`config.mk`:
```
export PLATFORM = ihp-sg13g2
export DESIGN_NAME = write_through_buffer
export DESIGN_NICKNAME = d
export VERILOG_FILES = /design/src/rtl/write_through_buffer.sv
export SDC_FILE = /design/constraint.sdc
export NUM_CORES = 1
export LEC_CHECK = 0
export BUFFER_PORTS_ARGS = -buffer_cell sg13g2_buf_2
export CORE_MARGIN = 17
export CORE_UTILIZATION = 45
export CTS_CLUSTER_DIAMETER = 100
export CTS_CLUSTER_SIZE = 7
export DETAILED_ROUTE_END_ITERATION = 10
export PLACE_DENSITY = 0.76
export SYNTH_ARGS = -nofsm -noshare
export SYNTH_HDL_FRONTEND = slang
export SYNTH_SLANG_ARGS = --single-unit
export TNS_END_PERCENT = 30
```
`constraint.sdc`:
```
create_clock -name clk -period 2.3 [get_ports clk]
set_input_delay 0.115 -clock clk [delete_from_list [all_inputs] [get_ports clk]]
set_output_delay 0.115 -clock clk [all_outputs]
set_load 0.05 [all_outputs]
```
`src/rtl/write_through_buffer.sv`:
```
// Posted write buffer between the L1 write-through port and main memory.
// Coalesces same-address writes, drains over req/ack and forwards reads from buffered data.
module write_through_buffer #(
  parameter int unsigned DEPTH  = 4,
  parameter int unsigned ADDR_W = 32,
  parameter int unsigned DATA_W = 32
) (
  input  logic              clk,
  input  logic              reset,
  input  logic              in_req,
  input  logic              in_write,
  input  logic [ADDR_W-1:0] in_addr,
  input  logic [DATA_W-1:0] in_write_data,
  output logic [DATA_W-1:0] in_read_data,
  output logic              fwd_hit,
  output logic              buf_full,
  output logic [ADDR_W-1:0] mem_rd_addr,
  input  logic [DATA_W-1:0] mem_rd_data,
  output logic              mem_wr_req,
  output logic [ADDR_W-1:0] mem_wr_addr,
  output logic [DATA_W-1:0] mem_wr_data,
  input  logic              mem_wr_ack,
  output logic              wr_drop,
  output logic [31:0]       drop_count,
  output logic [31:0]       coalesce_count
);

  localparam int unsigned PTR_W = $clog2(DEPTH);
  localparam int unsigned CNT_W = PTR_W + 1;

  localparam logic [0:0] ST_IDLE = 1'b0;
  localparam logic [0:0] ST_BUSY = 1'b1;

  logic [DEPTH-1:0]  valid_q, valid_d;
  logic [ADDR_W-1:0] addr_q [DEPTH];
  logic [ADDR_W-1:0] addr_d [DEPTH];
  logic [DATA_W-1:0] data_q [DEPTH];
  logic [DATA_W-1:0] data_d [DEPTH];
  logic [PTR_W-1:0]  head_q, head_d, tail_q, tail_d;
  logic [CNT_W-1:0]  count_q, count_d;
  logic [0:0]        state_q, state_d;
  logic              mem_wr_req_q, mem_wr_req_d;
  logic [ADDR_W-1:0] mem_wr_addr_q, mem_wr_addr_d;
  logic [DATA_W-1:0] mem_wr_data_q, mem_wr_data_d;
  logic              wr_drop_q, wr_drop_d;
  logic [31:0]       drop_count_q, drop_count_d;
  logic [31:0]       coalesce_count_q, coalesce_count_d;

  logic              full;
  logic              coal_hit;
  logic [PTR_W-1:0]  coal_idx;
  logic [PTR_W-1:0]  rd_idx;
  logic              do_wr, do_coal, do_enq, do_drop, do_pop;

  assign full           = (count_q == CNT_W'(DEPTH));
  assign buf_full       = full;
  assign mem_rd_addr    = in_addr;
  assign mem_wr_req     = mem_wr_req_q;
  assign mem_wr_addr    = mem_wr_addr_q;
  assign mem_wr_data    = mem_wr_data_q;
  assign wr_drop        = wr_drop_q;
  assign drop_count     = drop_count_q;
  assign coalesce_count = coalesce_count_q;

  // Read forwarding: walk oldest to youngest so the youngest match wins
  always_comb begin
    fwd_hit      = 1'b0;
    in_read_data = mem_rd_data;
    rd_idx       = '0;
    for (int unsigned i = 0; i < DEPTH; i++) begin
      rd_idx = head_q + PTR_W'(i);
      if (valid_q[rd_idx] && (addr_q[rd_idx] == in_addr)) begin
        fwd_hit      = 1'b1;
        in_read_data = data_q[rd_idx];
      end
    end
  end

  // Coalesce target: any matching entry except the head already presented to memory
  always_comb begin
    coal_hit = 1'b0;
    coal_idx = '0;
    for (int unsigned i = 0; i < DEPTH; i++) begin
      if (valid_q[i] && (addr_q[i] == in_addr) &&
          !((state_q == ST_BUSY) && (PTR_W'(i) == head_q))) begin
        coal_hit = 1'b1;
        coal_idx = PTR_W'(i);
      end
    end
  end

  always_comb begin
    valid_d          = valid_q;
    addr_d           = addr_q;
    data_d           = data_q;
    head_d           = head_q;
    tail_d           = tail_q;
    count_d          = count_q;
    state_d          = state_q;
    mem_wr_req_d     = mem_wr_req_q;
    mem_wr_addr_d    = mem_wr_addr_q;
    mem_wr_data_d    = mem_wr_data_q;
    wr_drop_d        = 1'b0;
    drop_count_d     = drop_count_q;
    coalesce_count_d = coalesce_count_q;

    do_wr   = in_req & in_write;
    do_coal = do_wr & coal_hit;
    do_enq  = do_wr & ~coal_hit & ~full;
    do_drop = do_wr & ~coal_hit & full;
    do_pop  = (state_q == ST_BUSY) & mem_wr_ack;

    if (do_coal) begin
      data_d[coal_idx] = in_write_data;
      coalesce_count_d = coalesce_count_q + 32'd1;
    end
    if (do_enq) begin
      valid_d[tail_q] = 1'b1;
      addr_d[tail_q]  = in_addr;
      data_d[tail_q]  = in_write_data;
      tail_d          = tail_q + PTR_W'(1);
    end
    if (do_drop) begin
      wr_drop_d    = 1'b1;
      drop_count_d = drop_count_q + 32'd1;
    end
    if (do_pop) begin
      valid_d[head_q] = 1'b0;
      head_d          = head_q + PTR_W'(1);
    end
    count_d = count_q + CNT_W'(do_enq) - CNT_W'(do_pop);

    // Drain FSM; a same-cycle coalesce into the head being loaded is forwarded
    case (state_q)
      ST_IDLE: begin
        if (count_q != '0) begin
          mem_wr_addr_d = addr_q[head_q];
          mem_wr_data_d = (do_coal && (coal_idx == head_q)) ? in_write_data : data_q[head_q];
          mem_wr_req_d  = 1'b1;
          state_d       = ST_BUSY;
        end
      end
      ST_BUSY: begin
        if (mem_wr_ack) begin
          mem_wr_req_d = 1'b0;
          state_d      = ST_IDLE;
        end
      end
      default: state_d = ST_IDLE;
    endcase
  end

  always_ff @(posedge clk) begin
    if (reset) begin
      valid_q          <= '0;
      head_q           <= '0;
      tail_q           <= '0;
      count_q          <= '0;
      state_q          <= ST_IDLE;
      mem_wr_req_q     <= 1'b0;
      mem_wr_addr_q    <= '0;
      mem_wr_data_q    <= '0;
      wr_drop_q        <= 1'b0;
      drop_count_q     <= '0;
      coalesce_count_q <= '0;
    end else begin
      valid_q          <= valid_d;
      head_q           <= head_d;
      tail_q           <= tail_d;
      count_q          <= count_d;
      state_q          <= state_d;
      mem_wr_req_q     <= mem_wr_req_d;
      mem_wr_addr_q    <= mem_wr_addr_d;
      mem_wr_data_q    <= mem_wr_data_d;
      wr_drop_q        <= wr_drop_d;
      drop_count_q     <= drop_count_d;
      coalesce_count_q <= coalesce_count_d;
    end
  end

  // Entry payloads need no reset; valid bits gate every use
  always_ff @(posedge clk) begin
    addr_q <= addr_d;
    data_q <= data_d;
  end

endmodule

```
==> results of run 1 <==
[synthesized netlist by cell type]
master / number / area, um2
xor2_1: 26 / 377
nor3_1: 64 / 581
and4_1: 9 / 131
or2_1: 28 / 254
nor2_2: 1 / 10.9
or3_1: 35 / 445
nor4_2: 2 / 43.5
and3_1: 61 / 775
nand3_1: 58 / 526
mux4_1: 147 / 5600
buf_2: 171 / 1550
mux2_1: 373 / 6770
a221oi_1: 67 / 973
xnor2_1: 249 / 3610
buf_4: 45 / 653
tiehi: 1 / 7.26
nand4_1: 90 / 980
buf_8: 20 / 472
dfrbpq_1: 398 / 19500
and3_2: 1 / 12.7
o21ai_1: 79 / 717
and2_1: 62 / 562
nand2b_1: 26 / 236
nor2b_1: 57 / 517
nor2_1: 127 / 922
buf_1: 262 / 1900
inv_1: 75 / 408
or4_1: 3 / 43.5
a21oi_1: 193 / 1750
nand3b_1: 13 / 165
a21o_1: 8 / 102
nand2_1: 136 / 987
nor4_1: 25 / 272
[repair_timing]
action                                  in CTS  in global routing
pin swaps                                   76                 76
resized for setup                          148                149
endpoints found under the setup margin     392                385
hold buffers                                34                  7
endpoints found under the hold margin      122                 11
setup buffers                               48                 94
[per-stage QoR]
step,setup TNS [ns],instance area (um2)
finish,-18.39,67100
global route,-53.31,67100
global placement,-8.98,59300
detailed placement,-74.08,59300
floorplan,0,54700
CTS,-14.29,65000
[cells by family after synthesis]
kind of cell	Yosys count	synth area share, %
simple gates	798	14.4
buf+inv	573	9.62
mux	520	23.9
flops	398	37.6
compound gates	347	6.83
xor+xnor	275	7.70
other cells	1	0.0140
[worst reg2reg max path: cells and delay by family, from the launching register on]
family                 cells  stage delay [ns]
buffers and inverters     32             2.42
DFF                        1             0.19
muxes                      1             0.23
AOI/OAI and AO/OA          1             0.07
and+or+nand+nor            1             0.06
[worst paths after layout]
kind                                  end  depth (start not counted)
max           mem_wr_addr[5]$_SDFFE_PP0P_                         35
max reg2reg   mem_wr_addr[5]$_SDFFE_PP0P_                         35
min reg2reg  mem_wr_addr[12]$_SDFFE_PP0P_                          2
min                   data_q[125]$_DFF_P_                          2
[registers in the layout (all words and copies together) (netlist names)]
name,count
addr_q,128
head_q,2
state_q,1
mem_wr_req,1
valid_q,4
mem_wr_addr,32
mem_wr_data,32
drop_count,32
count_q,3
data_q,128
coalesce_count,32
tail_q,2
wr_drop,1
[layer usage]
| metal | up-vias | share of wire (%) | track usage, % |
|---|---|---|---|
| Metal4 | 34 | 7.8 | 1.10 |
| Metal1 | 12294 | - | - |
| Metal2 | 11723 | 51 | 29.4 |
| Metal3 | 1218 | 41 | 17.7 |
| Metal5 | - | 0.40 | 0.110 |
[power groups by stage]
stage | registers (mW) | clock network (mW) | logic [mW]
2_1_floorplan | 13.1 | 0 | 6.23
3_3_place_gp | 13.1 | 0 | 9.06
3_5_place_dp | 13.2 | 0 | 9.19
4_1_cts | 13.1 | 7.69 | 9.58
5_1_grt | 13.3 | 7.98 | 10.8
6_report | 13.2 | 7.65 | 10.2
[layout make-up]
type | count | area, um2
Clock buffer | 83 | 3740
Inverter | 75 | 408
Clock inverter | 3 | 23.6
Multi-Input combinational cell | 1940 | 27800
Tie cell | 398 | 2890
Timing Repair Buffer | 1051 | 12700
Sequential cell | 398 | 19500
Fill cell | 5567 | 46900
==> out/summary.txt, run 1 <==
Final Hold Slack - 0.0713 ns
dpl ws - -0.410 ns
CTS max path bufs - 3
commonest non-fill, non-tap cell in the layout - buf_1
number of global-route vias before repair - 24629
switching part of the total - 28.9%
Most Frequent Cell on Critical Path - buf_1
Bufs and invs on worst path - 32
Tot Pwr - 31.0 mW
routed length on Metal2 - 68300 um
cell family with most CP delay - buffers and inverters
register area share after synthesis - 37.6%
largest net degree at the start of global routing - 17
Final Wtd Congestion - 0.556
clock root buffer - buf_16
LEAKAGE - 3520 nW
Setup Crit Path Kind - flip-flop to flip-flop
critical path peak fanout - 8
Req. time, crit path - 2.52 ns
Reg power frac - 42.5%
hold path startpoint - in_write_data[29]
clk_skew - 0.0319 ns
Gate Count Post-Synth - 2912
most frequent cells in the layout - buf_1 (426), tiehi (398), dfrbpq_1 (395)
total power per unit cell area - 461 mW/mm2
DR WL Metal4 - 10500 um
Area growth syn-to-layout - 29.5%
Overflow after GRT - 0
CP Capture Type - flip-flop
CTS sink count - 398
Setup crit start kind - flip-flop
worst-margin pin slew - 0.628 ns
VDD IR max - 19300 uV
wire per inst - 33.8 um
final hold violations - 0
Core Region - 0.114 mm2
clock latency on the worst-skew pair - 0.35 ns
crit path from - head_q[1]$_SDFFE_PP0P_
port bufs - 296
vias - 25269
violated checks - max-fanout violations, negative setup slack
Critical Path AT - 3.31 ns
initial antenna violation count - 0
Tapcells - 0
Psw - 8.95 mW
global-route wire length before repair - 189000 um
post-synthesis cell area - 0.0519 mm2
total wire length - 134000 um
Total GRT Usage - 11.8%
unique cell type count in the Yosys netlist - 33
worst hold path class - primary input to flip-flop
dpl hpwl - 102000 um
max-fanout violation count - 1
Initial Util - 45.5%
Internal - 22.0 mW
YS warnings - 1
CP peak stage delay - 0.23 ns
Pre-antenna DRT Iters - 5
chip height - 373 um
fin nets - 4041
final worst-path cycle share - 134%
placed cells - 3687
final cell count without fillers - 3948
number of max-cap violations - 0
Avg Cell Area, Syn - 17.8 um2
FF-to-FF Start - head_q[1]$_SDFFE_PP0P_
Die ar. - 0.139 mm2
# setup viols final - 52
Util after Layout - 58.9%
io pins - 297
share of cells above drive strength 1 - 19.0%
run status - complete, but fails checks
RSZ-0062 raised after global routing - yes
DRC viols - 0
CP max-delay cell - mux4_1
H-tree levels - 4
Num CTS Buffers - 76
DR iter-0 viols - 2046
Metal3 WL - 54300 um
flops & latches, synth - 398
clock slew at reported path FFs - 0.02 ns
worst setup margin - -0.784 ns
Die Width - 373 um
Relative slew margins - 75.0%
clock period minus worst slack - 3.08 ns
Vias/cell - 6.40
ANT cells - 0
Comb pwr share - 32.8%
Final Max Tran Viols - 0
number of nets with antenna violations after routing - 0
Clock power frac - 24.7%
CTS tree - built
Peak Freq - 0.324 GHz
reg2reg setup slack - -0.78 ns
Cell Rows - 89
Power figures use the tool's default switching activity.
==> run 2, diff against run 1 <==
--- a/config.mk
+++ b/config.mk
@@ -11,7 +11,7 @@
 export CTS_CLUSTER_DIAMETER = 100
 export CTS_CLUSTER_SIZE = 7
 export DETAILED_ROUTE_END_ITERATION = 10
-export PLACE_DENSITY = 0.76
+export SKIP_LAST_GASP = 1
 export SYNTH_ARGS = -nofsm -noshare
 export SYNTH_HDL_FRONTEND = slang
 export SYNTH_SLANG_ARGS = --single-unit
==> run 2 against run 1 <==
The run still ends with max-fanout violations, negative setup slack unresolved. Hold slack got worse by 0.023 ns. Sequential power about the same. Combinational power about the same. Via count decreased by 1.7%. Sequential cell count unchanged. Clock skew decreased by 0.018 ns. First-iteration DRC count decreased by 15%. Worst setup slack improved by 0.20 ns. Fmax increased by 7.0%. Count of clock-buffer cells in the layout decreased by 1. Global-route usage increased by 0.22 points.
==> out/summary.txt, run 2 (synthesis gave the netlist of run 1 again) <==
run status - complete, but fails checks
violated checks - max-fanout violations, negative setup slack
number of nets with antenna violations after routing - 0
Total GRT Usage - 12.0%
clk_skew - 0.0144 ns
largest net degree at the start of global routing - 17
Setup Crit Path Kind - flip-flop to output port
Initial Util - 45.5%
max-fanout violation count - 1
Peak Freq - 0.347 GHz
clock period minus worst slack - 2.88 ns
dpl ws - -0.288 ns
Die ar. - 0.139 mm2
final hold violations - 0
RSZ-0062 raised after global routing - yes
critical path peak fanout - 7
Tapcells - 0
Req. time, crit path - 2.18 ns
total power per unit cell area - 459 mW/mm2
Core Region - 0.114 mm2
Largest regs - addr_q x128, data_q x128
# setup viols final - 54
hold path startpoint - in_addr[28]
FF-to-FF Start - head_q[1]$_SDFFE_PP0P_
CTS max path bufs - 3
Vias/cell - 6.35
CP max-delay cell - nand3_1
port bufs - 296
Cell Rows - 89
Overflow after GRT - 0
crit path from - head_q[0]$_SDFFE_PP0P_
Pre-antenna DRT Iters - 5
ANT cells - 0
wire per inst - 34.0 um
LEAKAGE - 3490 nW
Setup crit start kind - flip-flop
dpl hpwl - 106000 um
Fin Setup TNS - -16.50 ns
clock slew at reported path FFs - 0.03 ns
initial antenna violation count - 0
most frequent cells in the layout - tiehi (398), buf_1 (398), dfrbpq_1 (394)
final worst-path cycle share - 125%
DR iter-0 viols - 1731
H-tree levels - 4
VDD IR max - 6710 uV
CP peak stage delay - 0.28 ns
vias - 24827
io pins - 297
filler cell count - 5827
share of cells above drive strength 1 - 18.4%
chip height - 373 um
worst hold path class - primary input to flip-flop
CTS tree - built
CP Capture Type - output port
worst-margin pin slew - 0.330 ns
Tot Pwr - 30.6 mW
Relative slew margins - 86.8%
clock latency on the worst-skew pair - 0.34 ns
DRC viols - 0
Final Max Tran Viols - 0
CTS sink count - 398
number of global-route vias before repair - 24920
clock root buffer - buf_16
worst setup margin - -0.582 ns
Die Width - 373 um
fin nets - 4000
CP cell instances - buf_8 > buf_2 > buf_2 > mux4_1 > xnor2_1 > buf_1 > nand2_1 > nor4_1 > nand3_1 > buf_8 > buf_16 > a221oi_1 > or3_1 > o21ai_1 > buf_4
total wire length - 133000 um
Critical Path AT - 2.77 ns
Num CTS Buffers - 75
global-route wire length before repair - 193000 um
number of max-cap violations - 0
Final Wtd Congestion - 0.566
Area growth syn-to-layout - 28.6%
-- run 2: path summary, 6_finish.rpt --
check	end	slack (ns)	cells past startpoint
setup / recovery	in_read_data[23]	-0.58	15
hold / removal	addr_q[124]$_DFFE_PP_	0.05	2
setup reg to reg	mem_wr_data[5]$_SDFFE_PP0P_	-0.06	16
hold reg to reg	mem_wr_addr[15]$_SDFFE_PP0P_	0.30	2
-- run 2: power by group --
| group | internal (mW) | switching, mW | total (mW) |
|---|---|---|---|
| clock | 5.15 | 2.44 | 7.59 |
| sequential | 11.9 | 1.28 | 13.2 |
| combinational | 4.78 | 5.09 | 9.87 |
-- run 2: critical path, delay by kind of cell (launching register included) --
kind	cells	cell delay, ns
buffers and inverters	7	0.94
AOI/OAI and AO/OA	2	0.31
xor gates and xnor gates	1	0.14
muxes	1	0.20
DFF	1	0.21
and+or+nand+nor	4	0.61
-- run 2: layout make-up --
class / instances / area (um2) / area share (%)
Clock buffer: 82 / 3700 / 5.55
Timing Repair Buffer: 1011 / 12400 / 18.7
Multi-Input combinational cell: 1940 / 27700 / 41.6
Inverter: 75 / 408 / 0.612
Clock inverter: 4 / 23.6 / 0.0354
Tie cell: 398 / 2890 / 4.33
Sequential cell: 398 / 19500 / 29.3
-- run 2: routing by layer --
| layer | track usage [%] | vias to the layer above | routed length, um |
|---|---|---|---|
| Metal1 | - | 12197 | - |
| Metal2 | 29.5 | 11662 | 68800 |
| Metal3 | 18.6 | 930 | 55800 |
| Metal4 | 1.07 | 38 | 8020 |
| Metal5 | 0.0441 | - | 355 |
-- run 2: repair_timing --
item,4_1_cts,5_1_grt
pin swaps,103,74
setup buffers,48,57
hold buffers,37,0
endpoints found under the hold margin,126,0
setup endpoints to repair,356,390
resized for setup,144,114
-- run 2: through the flow --
step | instances | hold slack, ns | instance area (um2) | util (%)
floorplan | 3309 | 0.303 | 54700 | -
global route | 3908 | 0.00480 | 66700 | 58.5
finish | 3908 | 0.0487 | 66700 | 58.5
CTS | 3852 | 0.00149 | 65100 | 57.1
global placement | 3681 | 0.289 | 59200 | 51.9
detailed placement | 3681 | 0.292 | 59200 | 51.9
